--- config.mk ---
export PLATFORM = asap7
export DESIGN_NAME = a_memory_stage_flat
export DESIGN_NICKNAME = d
export VERILOG_FILES = /design/src/rtl/a_memory_stage_if.sv /design/src/rtl/a_memory_stage.sv /design/src/flat_wrapper.sv
export SDC_FILE = /design/constraint.sdc
export NUM_CORES = 1
export LEC_CHECK = 0
export BUFFER_PORTS_ARGS = -buffer_cell BUFx2_ASAP7_75t_R
export CAP_MARGIN = 20
export CORE_MARGIN = 2
export CORE_UTILIZATION = 40
export CORNER = TC
export DETAILED_ROUTE_END_ITERATION = 8
export PLACE_DENSITY = 0.66
export SETUP_SLACK_MARGIN = 10.0
export SYNTH_ARGS = -nofsm -noshare
export SYNTH_HDL_FRONTEND = slang
export SYNTH_SLANG_ARGS = --single-unit
--- constraint.sdc ---
# times in ps, capacitances in fF
create_clock -name CLK -period 550 [get_ports CLK]
set_clock_uncertainty 5 [all_clocks]
set_input_delay 0 -clock CLK [delete_from_list [all_inputs] [get_ports CLK]]
set_output_delay 0 -clock CLK [all_outputs]
set_load 5 [all_outputs]
--- src/rtl/a_memory_stage_if.sv ---
// a_memory_stage_if: EX/MEM bundle, data-cache handshake, snoop and MEM/WB bundle of the memory stage
interface a_memory_stage_if;
    logic        ex_valid, ex_MemRead, ex_MemWrite, ex_LL, ex_SC, ex_RegWEN, ex_halt;
    logic [31:0] ex_port_o, ex_store_data, ex_NPC, ex_Imm_Ext;
    logic [1:0]  ex_MemtoReg;
    logic [4:0]  ex_Rw;
    logic        dREN, dWEN, dhit;
    logic [31:0] daddr, dstore, dmemload;
    logic        snoop_inv;
    logic [31:0] snoop_addr;
    logic        mem_stall;
    logic        wb_valid, wb_RegWEN, wb_halt;
    logic [31:0] wb_port_o, wb_NPC, wb_dmemload, wb_Imm_Ext;
    logic [1:0]  wb_MemtoReg;
    logic [4:0]  wb_Rw;
    modport slave (
        input  ex_valid, ex_MemRead, ex_MemWrite, ex_LL, ex_SC, ex_RegWEN, ex_halt,
               ex_port_o, ex_store_data, ex_NPC, ex_Imm_Ext, ex_MemtoReg, ex_Rw,
               dhit, dmemload, snoop_inv, snoop_addr,
        output dREN, dWEN, daddr, dstore, mem_stall,
               wb_valid, wb_RegWEN, wb_halt, wb_port_o, wb_NPC, wb_dmemload, wb_Imm_Ext,
               wb_MemtoReg, wb_Rw
    );
    modport master (
        output ex_valid, ex_MemRead, ex_MemWrite, ex_LL, ex_SC, ex_RegWEN, ex_halt,
               ex_port_o, ex_store_data, ex_NPC, ex_Imm_Ext, ex_MemtoReg, ex_Rw,
               dhit, dmemload, snoop_inv, snoop_addr,
        input  dREN, dWEN, daddr, dstore, mem_stall,
               wb_valid, wb_RegWEN, wb_halt, wb_port_o, wb_NPC, wb_dmemload, wb_Imm_Ext,
               wb_MemtoReg, wb_Rw
    );
endinterface

--- src/rtl/a_memory_stage.sv ---
// a_memory_stage: MEM pipeline stage with data-cache handshake, LL/SC link tracking and MEM/WB register
module a_memory_stage (
    input logic CLK,
    input logic nRST,
    a_memory_stage_if.slave m
);
    typedef enum logic [1:0] {IDLE, WAIT, HALTED} state_t;
    typedef struct packed {
        logic        valid;
        logic        RegWEN;
        logic        halt;
        logic [31:0] port_o;
        logic [31:0] NPC;
        logic [31:0] dmemload;
        logic [31:0] Imm_Ext;
        logic [1:0]  MemtoReg;
        logic [4:0]  Rw;
    } wb_t;
    state_t      state_q, state_d;
    wb_t         wb_q, wb_d;
    logic        link_valid_q, link_valid_d;
    logic [31:0] link_addr_q, link_addr_d;
    logic [31:0] daddr, snoop_word;
    logic        sc_go, memop, run, rd, wr, stall, done, halt_now;
    assign daddr      = m.ex_port_o & 32'hFFFF_FFFC;
    assign snoop_word = m.snoop_addr & 32'hFFFF_FFFC;
    assign sc_go      = m.ex_SC & link_valid_q & (link_addr_q == daddr);
    assign memop      = m.ex_valid & (m.ex_MemRead | m.ex_MemWrite | m.ex_LL | sc_go);
    assign run        = state_q != HALTED;
    assign rd         = run & memop & (m.ex_MemRead | m.ex_LL);
    assign wr         = run & memop & (m.ex_MemWrite | sc_go) & !rd;
    assign stall      = run & memop & !m.dhit;
    assign done       = run & !stall & m.ex_valid;
    assign halt_now   = done & m.ex_halt;
    // Request outputs drop the instant reset asserts, abandoning any pending access
    assign m.daddr     = daddr;
    assign m.dstore    = m.ex_store_data;
    assign m.dREN      = rd & nRST;
    assign m.dWEN      = wr & nRST;
    assign m.mem_stall = stall & nRST;
    always_comb begin
        state_d      = state_q;
        wb_d         = wb_q;
        link_valid_d = link_valid_q;
        link_addr_d  = link_addr_q;
        if (stall) begin
            state_d     = WAIT;
            wb_d.valid  = 1'b0;
            wb_d.RegWEN = 1'b0;
        end else if (run) begin
            state_d = halt_now ? HALTED : (m.dhit ? IDLE : state_q);
            wb_d = '{valid: m.ex_valid & !halt_now, RegWEN: m.ex_RegWEN & !halt_now, halt: halt_now,
                     port_o: m.ex_SC ? {31'd0, sc_go} : m.ex_port_o, NPC: m.ex_NPC,
                     dmemload: m.dmemload, Imm_Ext: m.ex_Imm_Ext,
                     MemtoReg: m.ex_SC ? 2'd0 : m.ex_MemtoReg, Rw: m.ex_Rw};
        end
        if ((done & (m.ex_SC | (m.ex_MemWrite & (daddr == link_addr_q)))) |
            (m.snoop_inv & (snoop_word == link_addr_q)))
            link_valid_d = 1'b0;
        // A completing LL wins over a same-cycle invalidate of its own word
        if (done & m.ex_LL) begin
            link_valid_d = 1'b1;
            link_addr_d  = daddr;
        end
    end
    always_ff @(posedge CLK or negedge nRST) begin
        if (!nRST) begin
            state_q      <= IDLE;
            wb_q         <= '0;
            link_valid_q <= 1'b0;
            link_addr_q  <= '0;
        end else begin
            state_q      <= state_d;
            wb_q         <= wb_d;
            link_valid_q <= link_valid_d;
            link_addr_q  <= link_addr_d;
        end
    end
    assign m.wb_valid    = wb_q.valid;
    assign m.wb_RegWEN   = wb_q.RegWEN;
    assign m.wb_halt     = wb_q.halt;
    assign m.wb_port_o   = wb_q.port_o;
    assign m.wb_NPC      = wb_q.NPC;
    assign m.wb_dmemload = wb_q.dmemload;
    assign m.wb_Imm_Ext  = wb_q.Imm_Ext;
    assign m.wb_MemtoReg = wb_q.MemtoReg;
    assign m.wb_Rw       = wb_q.Rw;
endmodule
--- src/flat_wrapper.sv ---
// flat-port wrapper written by rule: the top's interface ports become plain ports
module a_memory_stage_flat 
  (CLK, nRST, m_ex_valid, m_ex_MemRead, m_ex_MemWrite, m_ex_LL, m_ex_SC, m_ex_RegWEN, m_ex_halt, m_ex_port_o, m_ex_store_data, m_ex_NPC, m_ex_Imm_Ext, m_ex_MemtoReg, m_ex_Rw, m_dhit, m_dmemload, m_snoop_inv, m_snoop_addr, m_dREN, m_dWEN, m_daddr, m_dstore, m_mem_stall, m_wb_valid, m_wb_RegWEN, m_wb_halt, m_wb_port_o, m_wb_NPC, m_wb_dmemload, m_wb_Imm_Ext, m_wb_MemtoReg, m_wb_Rw);
  a_memory_stage_if m_i ();
  input logic CLK;
  input logic nRST;
  input wire logic [$bits(m_i.ex_valid)-1:0] m_ex_valid;
  input wire logic [$bits(m_i.ex_MemRead)-1:0] m_ex_MemRead;
  input wire logic [$bits(m_i.ex_MemWrite)-1:0] m_ex_MemWrite;
  input wire logic [$bits(m_i.ex_LL)-1:0] m_ex_LL;
  input wire logic [$bits(m_i.ex_SC)-1:0] m_ex_SC;
  input wire logic [$bits(m_i.ex_RegWEN)-1:0] m_ex_RegWEN;
  input wire logic [$bits(m_i.ex_halt)-1:0] m_ex_halt;
  input wire logic [$bits(m_i.ex_port_o)-1:0] m_ex_port_o;
  input wire logic [$bits(m_i.ex_store_data)-1:0] m_ex_store_data;
  input wire logic [$bits(m_i.ex_NPC)-1:0] m_ex_NPC;
  input wire logic [$bits(m_i.ex_Imm_Ext)-1:0] m_ex_Imm_Ext;
  input wire logic [$bits(m_i.ex_MemtoReg)-1:0] m_ex_MemtoReg;
  input wire logic [$bits(m_i.ex_Rw)-1:0] m_ex_Rw;
  input wire logic [$bits(m_i.dhit)-1:0] m_dhit;
  input wire logic [$bits(m_i.dmemload)-1:0] m_dmemload;
  input wire logic [$bits(m_i.snoop_inv)-1:0] m_snoop_inv;
  input wire logic [$bits(m_i.snoop_addr)-1:0] m_snoop_addr;
  output wire logic [$bits(m_i.dREN)-1:0] m_dREN;
  output wire logic [$bits(m_i.dWEN)-1:0] m_dWEN;
  output wire logic [$bits(m_i.daddr)-1:0] m_daddr;
  output wire logic [$bits(m_i.dstore)-1:0] m_dstore;
  output wire logic [$bits(m_i.mem_stall)-1:0] m_mem_stall;
  output wire logic [$bits(m_i.wb_valid)-1:0] m_wb_valid;
  output wire logic [$bits(m_i.wb_RegWEN)-1:0] m_wb_RegWEN;
  output wire logic [$bits(m_i.wb_halt)-1:0] m_wb_halt;
  output wire logic [$bits(m_i.wb_port_o)-1:0] m_wb_port_o;
  output wire logic [$bits(m_i.wb_NPC)-1:0] m_wb_NPC;
  output wire logic [$bits(m_i.wb_dmemload)-1:0] m_wb_dmemload;
  output wire logic [$bits(m_i.wb_Imm_Ext)-1:0] m_wb_Imm_Ext;
  output wire logic [$bits(m_i.wb_MemtoReg)-1:0] m_wb_MemtoReg;
  output wire logic [$bits(m_i.wb_Rw)-1:0] m_wb_Rw;
  assign m_i.ex_valid = m_ex_valid;
  assign m_i.ex_MemRead = m_ex_MemRead;
  assign m_i.ex_MemWrite = m_ex_MemWrite;
  assign m_i.ex_LL = m_ex_LL;
  assign m_i.ex_SC = m_ex_SC;
  assign m_i.ex_RegWEN = m_ex_RegWEN;
  assign m_i.ex_halt = m_ex_halt;
  assign m_i.ex_port_o = m_ex_port_o;
  assign m_i.ex_store_data = m_ex_store_data;
  assign m_i.ex_NPC = m_ex_NPC;
  assign m_i.ex_Imm_Ext = m_ex_Imm_Ext;
  assign m_i.ex_MemtoReg = m_ex_MemtoReg;
  assign m_i.ex_Rw = m_ex_Rw;
  assign m_i.dhit = m_dhit;
  assign m_i.dmemload = m_dmemload;
  assign m_i.snoop_inv = m_snoop_inv;
  assign m_i.snoop_addr = m_snoop_addr;
  assign m_dREN = m_i.dREN;
  assign m_dWEN = m_i.dWEN;
  assign m_daddr = m_i.daddr;
  assign m_dstore = m_i.dstore;
  assign m_mem_stall = m_i.mem_stall;
  assign m_wb_valid = m_i.wb_valid;
  assign m_wb_RegWEN = m_i.wb_RegWEN;
  assign m_wb_halt = m_i.wb_halt;
  assign m_wb_port_o = m_i.wb_port_o;
  assign m_wb_NPC = m_i.wb_NPC;
  assign m_wb_dmemload = m_i.wb_dmemload;
  assign m_wb_Imm_Ext = m_i.wb_Imm_Ext;
  assign m_wb_MemtoReg = m_i.wb_MemtoReg;
  assign m_wb_Rw = m_i.wb_Rw;
  a_memory_stage u_core (.CLK(CLK), .nRST(nRST), .m(m_i));
endmodule
---- After elaboration in Yosys (flattened, before gate mapping) ----
Index checks and enable logic that the tools add are counted.
cells by class
  $lt $le $gt $ge ......................... 0
  $add $sub $neg .......................... 0
  multiply operators ...................... 0
  shift operators ......................... 0
  reductions and logical operators ........ 9
  muxes and demuxes ....................... 10
  div/mod/pow operators ................... 0
  equality and inequality tests ........... 4
  bitwise logic cells ..................... 28
operators by type and width
  kind                                           number
  two-way mux 138 bit                            1
  == test 30 bit                                 3
  two-way mux 32 bit                             1
  bitwise AND 1 bit                              20
  two-way mux 2 bit                              6
  bitwise OR 1 bit                               7
  zero test 1 bit                                4
  AND reduction 2 bit                            2
  nonzero test 2 bit                             2
  nonzero test 3 bit                             1
  two-way mux 1 bit                              2
  inequality test 2 bit (second input constant)  1
  inverter 1 bit                                 1
word-level totals
  register bits after elaboration ......... 171
  ROM bits ................................ 0
  memories kept ........................... 0
  memory bits (writable) .................. 0
  output and inout port bits .............. 205
  logic and storage cells ................. 63
  input bits .............................. 210
  bits in latches ......................... 0

---- Longest topological paths before layout ----
Gate-level depths: netlist of run 1.
  depth after elaboration ................. 14
  mapped depth ............................ 9
  gate-level depth less buffers ........... 6

---- Worst setup path after synthesis of run 1 ----
OpenSTA, ideal clock, no wires.
  path kind ............................... flip-flop to flip-flop
  from .................................... register u_core.link_addr_q[16]
  to ...................................... register u_core.wb_q (netlist bit u_core.m.wb_dmemload[14])
  path slack .............................. 200.8 ps
  clock period less this slack ............ 349.2 ps
  path buffers ............................ 2
  cell stages (with the launch flop) ...... 9
  required time ........................... 526.1 ps
  setup time .............................. 18.9 ps
  arrival ................................. 325.3 ps
  path through ............................ DFFASRHQNx1 > XOR2x2 > AND4x1 > AND5x1 > AOI21x1 > OAI21x1 > BUFx3 > BUFx3 > AO21x2
between the ends
  longest elaborated chain between the ends .. 8
RTL lines
  what                            RTL line              text
  start: declaration              a_memory_stage.sv:22  logic [31:0] link_addr_q, link_addr_d;
  start signal: assignment        a_memory_stage.sv:76  link_addr_q <= link_addr_d;
  == test 30 bit                  a_memory_stage.sv:27  assign sc_go = m.ex_SC & link_valid_q & (link_addr_q == daddr);
  bitwise AND 1 bit               a_memory_stage.sv:27
  bitwise OR 1 bit                a_memory_stage.sv:28  assign memop = m.ex_valid & (m.ex_MemRead | m.ex_MemWrite | m.ex_LL | sc_go);
  bitwise AND 1 bit               a_memory_stage.sv:28
  bitwise AND 1 bit (2 in a row)  a_memory_stage.sv:32  assign stall = run & memop & !m.dhit;
  inverter 1 bit (no line)        --
  AND reduction 2 bit (no line)   --
  end signal: assignment          a_memory_stage.sv:74  wb_q <= wb_d;
  end: declaration                a_memory_stage.sv:20  wb_t wb_q, wb_d;
Every way passes these cells.
A chain may end at the register's enable or synchronous reset.

---- Worst setup path in the final report of run 1 ----
  from .................................... register u_core.link_addr_q[16]
  to ...................................... register u_core.wb_q (netlist bit u_core.m.wb_NPC[1])
Same word-level chain as after synthesis.

==> results of run 1 <==
[repair_timing]
| action | 4_1_cts | 5_1_grt |
|---|---|---|
| resized for setup | 0 | 0 |
| hold buffers | 302 | 199 |
| hold endpoints to repair | 374 | 113 |
[power by group]
group          leakage (nW)  switching (mW)  internal, mW
logic                   110           0.299         0.270
clock network          7.24           0.151         0.162
registers              29.3          0.0392         0.387
total                   146           0.489         0.819
[Yosys cell counts]
| master | n | area [um2] |
|---|---|---|
| AND2x2 | 38 | 3.32 |
| AND3x1 | 3 | 0.262 |
| AND4x1 | 19 | 1.94 |
| AND5x1 | 3 | 0.350 |
| AND5x2 | 1 | 0.292 |
| AO211x2 | 1 | 0.233 |
| AO21x1 | 159 | 13.9 |
| AO21x2 | 10 | 1.02 |
| AO221x1 | 1 | 0.146 |
| AO222x2 | 1 | 0.175 |
| AO22x1 | 1 | 0.131 |
| AO32x1 | 3 | 0.350 |
| AOI21x1 | 2 | 0.233 |
| AOI22x1 | 2 | 0.292 |
| BUFx2 | 127 | 9.26 |
| BUFx3 | 3 | 0.262 |
| BUFx4f | 3 | 0.350 |
| DFFASRHQNx1 | 171 | 64.8 |
| INVx1 | 146 | 6.39 |
| NAND2x1 | 12 | 1.05 |
| NOR2x1 | 37 | 3.24 |
| OA211x2 | 137 | 16.0 |
| OA21x2 | 6 | 0.612 |
| OA221x2 | 1 | 0.233 |
| OA22x2 | 3 | 0.437 |
| OAI21x1 | 2 | 0.233 |
| OR2x2 | 1 | 0.0875 |
| OR3x1 | 2 | 0.175 |
| OR4x1 | 2 | 0.204 |
| OR5x1 | 1 | 0.117 |
| TIEHIx1 | 1 | 0.0437 |
| TIELOx1 | 1 | 0.0437 |
| XNOR2x2 | 2 | 0.321 |
| XOR2x1 | 6 | 1.05 |
| XOR2x2 | 40 | 6.42 |
[worst paths after layout]
| check | from | to | depth (start not counted) |
|---|---|---|---|
| min in group asynchronous | nRST | u_core.m.wb_port_o[1]$_DFFE_PN0P_ | 7 |
| max in group asynchronous | nRST | u_core.m.wb_Imm_Ext[29]$_DFFE_PN0P_ | 7 |
| setup reg to reg | u_core.link_addr_q[16]$_DFFE_PN0P_ | u_core.m.wb_NPC[1]$_DFFE_PN0P_ | 9 |
| hold / removal | m_ex_port_o[10] | u_core.link_addr_q[10]$_DFFE_PN0P_ | 6 |
| hold reg to reg | u_core.m.wb_port_o[26]$_DFFE_PN0P_ | u_core.m.wb_port_o[26]$_DFFE_PN0P_ | 2 |
| setup / recovery | u_core.link_addr_q[16]$_DFFE_PN0P_ | u_core.m.wb_NPC[1]$_DFFE_PN0P_ | 9 |
[metrics by stage]
| stage | util [%] | hold WS [ps] | power [mW] | std cells | setup slack (ps) |
|---|---|---|---|---|---|
| 6_report | 62.0 | 4.45 | 1.31 | 2010 | 52.6 |
| 5_1_grt | 62.0 | 0.219 | 1.35 | 2010 | 51.4 |
| 4_1_cts | 57.5 | -43.2 | 1.27 | 1810 | 64.4 |
| 3_5_place_dp | 49.2 | -5.16 | 0.897 | 1476 | 150 |
| 3_3_place_gp | 49.2 | -5.16 | 0.895 | 1476 | 153 |
| 2_1_floorplan | - | -26.2 | 0.787 | 1119 | 201 |
[layout make-up]
type	count	area, um2	area share (%)
Inverter	146	6.39	3.13
Timing Repair Buffer	858	63.4	31.0
Multi-Input combinational cell	496	52.8	25.9
Clock buffer	22	4.10	2.01
Sequential cell	171	64.8	31.7
Tap cell	134	3.91	1.91
Tie cell	173	7.57	3.71
Clock inverter	10	1.20	0.586
[metal layers]
layer / GRT usage, % / up-vias
M4: 4.81 / 261
M3: 19.5 / 1250
M1: - / 4770
M6: 0.221 / 0
M2: 22.7 / 7029
M5: 3.31 / 4
M7: 0 / -
[critical path, delay by kind of cell (launching register included)]
family                 cells  cell delay [ps]
AND/OR/NAND/NOR            2               82
buffers and inverters      3              112
flip-flops                 1               78
AO/OA/AOI/OAI              3               94
XOR/XNOR                   1               44
[flip-flops by register name, indices dropped and copies added, names as in the netlist]
| signal | cells |
|---|---|
| u_core.link_addr_q | 30 |
| u_core.link_valid_q | 1 |
| u_core.m.wb_Imm_Ext | 32 |
| u_core.m.wb_MemtoReg | 2 |
| u_core.m.wb_NPC | 32 |
| u_core.m.wb_RegWEN | 1 |
| u_core.m.wb_Rw | 5 |
| u_core.m.wb_dmemload | 32 |
| u_core.m.wb_halt | 1 |
| u_core.m.wb_port_o | 32 |
| u_core.m.wb_valid | 1 |
| u_core.state_q | 2 |
[cell families after synthesis]
logic type                count (synthesis)  share of synthesized area (%)
and+or+nand+nor                         119                           8.24
xor gates and xnor gates                 48                           5.81
AOI/OAI and AO/OA                       329                           25.4
DFF                                     171                           48.4
buffers and inverters                   279                           12.1
other                                     2                         0.0653
==> flow_summary_export.csv, run 1 <==
group,metric,value,unit
outcome,status,"complete, but fails checks",
outcome,violations,"slew limit",
layout,n_antenna_cell,0,
detailed_routing,via_per_inst,6.62,
setup_path,worstSetupPathType,"flop to flop",
detailed_routing,num_vias,13314,
layout,syn_to_final_growth,52.4,%
detailed_routing,wl_m4,736,um
place,place.gp.congestion,0.589,
yosys,yosys_register_bits,171,
detailed_routing,drc,0,
pwr,power_density,6400,nW/um2
grt,grt_start_max_net_pins,139,
sta,tightest_slew,415,ps
detailed_routing,dr_wl_m3,2320,um
run,maxCapViolations,0,
setup_path,crit_fanout,78,
pwr,peakVddDrop,2.84,mV
setup_path,worstSetupEndpointType,"flop",
yosys,synth_area_per_cell,0.141,um2
floorplanning,fp-row-count,67,
setup_path,reg2reg_slack,53,ps
yosys,syn_area,134,um2
clocking,clkTransAtPathRegs,20,ps
grt,grt_pass1_vias,11093,
detailed_routing,wl_per_cell,2.41,um
detailed_routing,wl,4850,um
place,dpl.hpwl,2850,um
setup_path,cp.arrival,569,ps
layout,final_cell_mix,"BUFx2, DFFASRHQNx1, TIEHIx1, AO21x1, INVx1",
min_path,hold_path.class,"primary input to flop",
sta,min_period,497,ps
floorplanning,dieArea,497,um2
grt,grt_usage,10.3,%
floorplanning,io-pin-count,415,
sta,drv_slew,118,
place,portBuffers,346,
yosys,synthCells,948,
detailed_routing,drt_pass1_iterations,4,
clocking,clock-sinks,171,
sta,rsz0062_at_grt,"no",
floorplanning,dieHeight,22.3,um
floorplanning,initial_core_util,40.7,%
sta,relSlewSlack,-29.8,%
detailed_routing,routedLengthm2,1520,um
detailed_routing,ant_nets,0,
floorplanning,coreArea,329,um2
sta,finalSetupViolations,0,
setup_path,cp.required,622,ps
yosys,yosysSeqAreaShare,48.4,%
clocking,cts.htree.levels,4,
grt,grt_pass1_wl,6530,um
detailed_routing,drtIter0Drc,450,
yosys,yosysUniqueCellTypes,35,
sta,tns,0,ps
detailed_routing,routed.top_layer,"M6",
layout,final_area,204,um2
sta,max_freq,2010,MHz
grt,grt_overflow_total,0,
setup_path,cpPeakStageDelay,78,ps
layout,drive_gt1_share,60.3,%
place,post_dp_cell_area,162,um2
layout,layout.cells.most_common,"BUFx2",
layout,nets,2073,
setup_path,worst_path_max_delay_cell,"DFFASRHQNx1",
pwr,p_leak,146,nW
clocking,cts_tree,"built",
clocking,ctsRootBufferMaster,"BUFx4",
sta,hold_viol,0,
yosys,ys_warn_count,1,
clocking,clockBufferDepth,2,
setup_path,crit_chain,"XOR2x2, AND4x1, AND5x1, AOI21x1, BUFx6f, BUFx24, OA211x2, BUFx2, AO21x1",
setup_path,setup.worst_path.start_class,"flop",
clocking,clkLatencyLatePin,87,ps
sta,fin_crit_sh,90.4,%
clocking,post-cts-setup-buffers,0,
layout,num-fill-cells,1569,
clocking,cts_buffers,17,
floorplanning,die_x,22.3,um
No activity file was read; power rests on OpenSTA's default activity.
==> inputs of run 2 (changes only) <==
MAX_ROUTING_LAYER = M5   (was default)
==> flow_summary_export.csv, run 2 (synthesis results as in run 1) <==
group,metric,value,unit
outcome,status,"complete, but fails checks",
outcome,violations,"slew limit",
layout,num-fill-cells,1604,
place,place_ws,149,ps
detailed_routing,wl_per_cell,2.38,um
layout,syn_to_final_growth,51.9,%
pwr,peakVddDrop,2.80,mV
grt,grt_overflow_total,0,
setup_path,crit_chain,"XOR2x2, AND4x1, AND5x1, AOI21x1, BUFx3, OR2x2, NOR2x1, BUFx2",
pwr,power_density,6420,nW/um2
clocking,cts.htree.levels,4,
detailed_routing,drc,0,
layout,fin_cells,2006,
pwr,switchingPower,0.487,mW
place,place.gp.congestion,0.642,
sta,tightest_slew,452,ps
setup_path,cp.arrival,472,ps
run,maxCapViolations,0,
setup_path,path_buf_inv,2,
floorplanning,io-pin-count,415,
setup_path,worstSetupEndpointType,"primary output",
sta,finalSetupViolations,0,
place,dp_cells,1476,
setup_path,setup.worst_path.start_class,"flop",
layout,nets,2070,
sta,drv_slew,133,
setup_path,cp.required,545,ps
pwr,p_leak,145,nW
layout,n_antenna_cell,0,
clocking,cts_resized,0,
clocking,ctsRootBufferMaster,"BUFx4",
detailed_routing,drt_pass1_iterations,4,
clocking,clockBufferDepth,2,
layout,layout.cells.most_common,"BUFx2",
setup_path,cpPeakStageDelay,76,ps
detailed_routing,via_per_inst,6.65,
detailed_routing,drtIter0Drc,351,
grt,grt_start_max_net_pins,139,
floorplanning,dieHeight,22.3,um
sta,min_period,477,ps
place,dpl.hpwl,2860,um
min_path,hold_path.class,"primary input to async pin",
floorplanning,coreArea,329,um2
place,portBuffers,346,
detailed_routing,ant_nets,0,
floorplanning,fp-row-count,67,
pwr,clkPwrFrac,24.1,%
setup_path,critPathTopFamily,"simple AND/OR/NAND/NOR gates",
sta,fin_crit_sh,86.8,%
floorplanning,dieArea,497,um2
floorplanning,die_x,22.3,um
setup_path,worst_path_max_delay_cell,"DFFASRHQNx1",
sta,setup_ws,72.5,ps
setup_path,worstSetupPathType,"flop to primary output",
pwr,p_sw_share,37.3,%
pwr,p_comb_share,43.3,%
grt,grt_usage,13.3,%
sta,hold_viol,0,
sta,tns,0,ps
sta,max_freq,2090,MHz
setup_path,crit_fanout,80,
clocking,clkTransAtPathRegs,20,ps
detailed_routing,wl,4780,um
clocking,cts_buffers,17,
clocking,clkLatencyLatePin,86,ps
sta,relSlewSlack,-41.1,%
detailed_routing,num_vias,13339,
grt,grt_pass1_vias,10924,
layout,drive_gt1_share,60.2,%
pwr,p_int,0.820,mW
clocking,clock-sinks,171,
floorplanning,initial_core_util,40.7,%
clocking,cts_tree,"built",
sta,rsz0062_at_grt,"no",
grt,grt_pass1_wl,6430,um
pwr,seq_power_share,32.6,%
layout,final_cell_mix,"BUFx2, DFFASRHQNx1, TIEHIx1, AO21x1, INVx1",
[run 2: changes by cell type in the layout (fill, tap and decap cells not counted), sizes merged]
| cell | before | now |
|---|---|---|
| BUF | 880 | 876 |
[run 2: metrics by stage]
stage	hold WS (ps)	total power [mW]	utilization, %	cell area [um2]
global route	0.291	1.35	61.8	204
detailed placement	-4.88	0.897	49.2	162
CTS	-42.9	1.27	57.5	189
finish	0.0306	1.31	61.8	204
floorplan	-26.2	0.787	-	141
global placement	-4.88	0.894	49.2	162
[run 2: final cells by class]
type | count | area (um2) | area share (%)
Multi-Input combinational cell | 496 | 52.8 | 25.9
Clock inverter | 10 | 1.20 | 0.587
Sequential cell | 171 | 64.8 | 31.8
Timing Repair Buffer | 855 | 62.8 | 30.8
Clock buffer | 21 | 4.13 | 2.03
Tap cell | 134 | 3.91 | 1.92
Inverter | 146 | 6.39 | 3.14
Tie cell | 173 | 7.57 | 3.72
[run 2: worst paths after layout]
kind | startpoint | end | slack (ps) | depth (start not counted)
setup / recovery | u_core.link_addr_q[19]$_DFFE_PN0P_ | m_mem_stall | 73 | 8
max in group asynchronous | nRST | u_core.m.wb_port_o[1]$_DFFE_PN0P_ | 443 | 5
min in group CLK | m_snoop_addr[25] | u_core.link_valid_q$_DFFE_PN0P_ | 4 | 6
hold / removal | nRST | u_core.m.wb_NPC[12]$_DFFE_PN0P_ | 0.03 | 5
hold reg to reg | u_core.m.wb_valid$_DFFE_PN0P_ | u_core.m.wb_valid$_DFFE_PN0P_ | 64 | 2
setup reg to reg | u_core.link_addr_q[19]$_DFFE_PN0P_ | u_core.m.wb_NPC[19]$_DFFE_PN0P_ | 90 | 8
[run 2: power groups by stage]
stage	combinational [mW]	sequential, mW	clock (mW)
2_1_floorplan	0.360	0.427	0
3_3_place_gp	0.462	0.432	0
3_5_place_dp	0.464	0.433	0
4_1_cts	0.524	0.426	0.319
5_1_grt	0.588	0.430	0.329
6_report	0.567	0.426	0.315
[run 2: worst min-delay path, delay by kind of cell]
family	cells	cell delay, ps
buffers and inverters	5	124
[run 2: repair_timing]
action,CTS,global route
hold buffers,304,195
hold endpoints to repair,300,112
setup buffers,0,0
[run 2: metal layers]
metal  routed length [um]  global-route usage [%]  vias up  share of wire [%]
M1                      -                       -     4764                  -
M2                   1510                    22.2     7083                 32
M3                   2190                    19.0     1229                 46
M4                    724                    4.98      263                 15
M5                    359                    4.25        0                7.5
M6                      0                       -        0                  0
M7                      0                       -        -                  0
==> inputs of run 3 (changes only) <==
--- a/config.mk
+++ b/config.mk
@@ -8,3 +8,3 @@
 export BUFFER_PORTS_ARGS = -buffer_cell BUFx2_ASAP7_75t_R
-export CAP_MARGIN = 20
+export CAP_MARGIN = 15
 export CORE_MARGIN = 2
@@ -16,2 +16,3 @@
 export SETUP_SLACK_MARGIN = 10.0
+export SKIP_LAST_GASP = 1
 export SYNTH_ARGS = -nofsm -noshare
==> constraint.sdc (replaced) <==
# times in ps, capacitances in fF
create_clock -name CLK -period 550 [get_ports CLK]
set_clock_uncertainty 5 [all_clocks]
set_input_delay 55 -clock CLK [delete_from_list [all_inputs] [get_ports CLK]]
set_output_delay 55 -clock CLK [all_outputs]
set_load 5 [all_outputs]
==> flow_summary_export.csv, run 3 (synthesis results as in run 1) <==
group,metric,value,unit
sta,tightest_slew,218,ps
floorplanning,dieHeight,22.3,um
floorplanning,fp-row-count,67,
run,maxCapViolations,0,
detailed_routing,drt_pass1_iterations,4,
sta,min_period,516,ps
detailed_routing,routed.top_layer,"M5",
detailed_routing,via_per_inst,7.00,
place,place.gp.congestion,0.646,
detailed_routing,num_vias,10839,
sta,hold_viol,0,
outcome,status,"complete, no violations",
grt,grt_pass1_vias,9655,
layout,drive_gt1_share,47.3,%
detailed_routing,drtIter0Drc,354,
layout,final_cell_mix,"BUFx2, DFFASRHQNx1, TIEHIx1, AO21x1, INVx1",
setup_path,cpPeakStageDelay,77,ps
sta,relSlewSlack,31.8,%
detailed_routing,wl_per_cell,2.58,um
setup_path,worstSetupEndpointType,"primary output",
setup_path,path_buf_inv,2,
detailed_routing,drc,0,
layout,n_antenna_cell,0,
floorplanning,coreArea,329,um2
setup_path,critPathTopFamily,"simple AND/OR/NAND/NOR gates",
floorplanning,io-pin-count,415,
pwr,power_density,7100,nW/um2
sta,finalSetupViolations,0,
grt,grt_usage,12.2,%
setup_path,setup.worst_path.start_class,"flop",
clocking,ctsRootBufferMaster,"BUFx4",
detailed_routing,dr_wl_m3,1720,um
sta,drv_slew,0,
layout,layout.cells.most_common,"BUFx2",
clocking,cts_buffers,17,
pwr,peakVddDrop,2.50,mV
setup_path,crit_fanout,62,
min_path,hold_path.class,"primary input to flop",
setup_path,worstSetupPathType,"flop to primary output",
detailed_routing,wl_m4,543,um
floorplanning,initial_core_util,40.7,%
sta,max_freq,1940,MHz
grt,grt_pass1_wl,5870,um
layout,syn_to_final_growth,27.6,%
clocking,post-cts-setup-buffers,0,
clocking,clockBufferDepth,2,
setup_path,timing.rr.start,"u_core.link_addr_q[16]$_DFFE_PN0P_",
detailed_routing,ant_nets,0,
setup_path,worst_path_max_delay_cell,"DFFASRHQNx1",
grt,grt_start_max_net_pins,139,
clocking,clock-sinks,171,
layout,nets,1613,
grt,grt_overflow_total,0,
setup_path,cp.arrival,456,ps
place,dpl.hpwl,2860,um
min_path,min_from,"m_ex_port_o[5]",
place,portBuffers,346,
clocking,cts_resized,0,
detailed_routing,wl,4000,um
pwr,total_power,1.21,mW
floorplanning,die_x,22.3,um
clocking,clkTransAtPathRegs,19,ps
setup_path,crit_chain,"XOR2x2, AND4x1, AND5x1, AOI21x1, BUFx3, OR2x2, NOR2x1, BUFx2",
sta,rsz0062_at_grt,"no",
clocking,cts_tree,"built",
sta,fin_crit_sh,93.8,%
pwr,p_leak,114,nW
layout,num-fill-cells,1755,
floorplanning,dieArea,497,um2
clocking,clkLatencyLatePin,86,ps
sta,tns,0,ps
clocking,cts.htree.levels,4,
setup_path,setup.worst_path.start,"u_core.link_addr_q[16]$_DFFE_PN0P_",
setup_path,cp.required,490,ps
detailed_routing,routedLengthm2,1480,um
layout,final_core_util,51.9,%
-- run 3: changes by cell type in the layout (fill, tap and decap cells not counted) --
cell / before / now
BUFx8: 2 / 1
BUFx3: 6 / 7
INVx6: 3 / 2
BUFx24: 0 / 2
BUFx6f: 4 / 3
INVx5: 1 / 2
BUFx2: 844 / 385
BUFx10: 18 / 19
-- run 3: final timing paths --
check / to / slack, ps / cells after the start
setup / recovery: m_mem_stall / 34 / 8
hold / removal: u_core.link_addr_q[5]$_DFFE_PN0P_ / 8 / 3
setup reg to reg: u_core.m.wb_NPC[3]$_DFFE_PN0P_ / 118 / 8
hold reg to reg: u_core.m.wb_halt$_DFFE_PN0P_ / 63 / 2
max in group asynchronous: u_core.link_addr_q[30]$_DFFE_PN0P_ / 374 / 5
min in group asynchronous: u_core.m.wb_NPC[10]$_DFFE_PN0P_ / 18 / 4
-- run 3: timing repair --
item / 4_1_cts / 5_1_grt
hold buffers: 39 / 1
hold endpoints to repair: 91 / 3
setup endpoints to repair: 0 / 0
-- run 3: tightest hold or removal path, cell delays in order --
cell    delay (ps)
BUFx2           15
BUFx2           22
AO21x1          22
-- run 3: metal layers --
layer	vias up	global-route usage [%]
M6	0	-
M7	-	-
M3	887	16.8
M2	5851	20.8
M5	0	3.56
M1	3849	-
M4	252	5.24
-- run 3: report_power, final --
group	leakage (nW)	switching [mW]	total, mW	internal, mW
combinational	77.5	0.264	0.473	0.208
clock	7.38	0.149	0.315	0.166
sequential	29.3	0.0381	0.425	0.387
-- run 3: area by class of cell --
| class | instances | area, um2 | share of cell area (%) |
|---|---|---|---|
| Clock inverter | 10 | 1.18 | 0.691 |
| Tie cell | 173 | 7.57 | 4.43 |
| Sequential cell | 171 | 64.8 | 37.9 |
| Clock buffer | 21 | 4.16 | 2.43 |
| Inverter | 146 | 6.39 | 3.74 |
| Tap cell | 134 | 3.91 | 2.29 |
| Timing Repair Buffer | 398 | 30.1 | 17.6 |
| Multi-Input combinational cell | 496 | 52.8 | 30.9 |
-- run 3: metrics by stage --
| stage | setup slack (ps) | instances | hold slack (ps) | cell area, um2 |
|---|---|---|---|---|
| after CTS | 19.0 | 1546 | 2.04 | 170 |
| after global placement | 112 | 1476 | 63.2 | 162 |
| after floorplan | 196 | 1119 | 28.8 | 141 |
| final | 34.2 | 1549 | 7.82 | 171 |
| after global routing | 13.7 | 1549 | 0.264 | 171 |
| after detailed placement | 114 | 1476 | 63.6 | 162 |
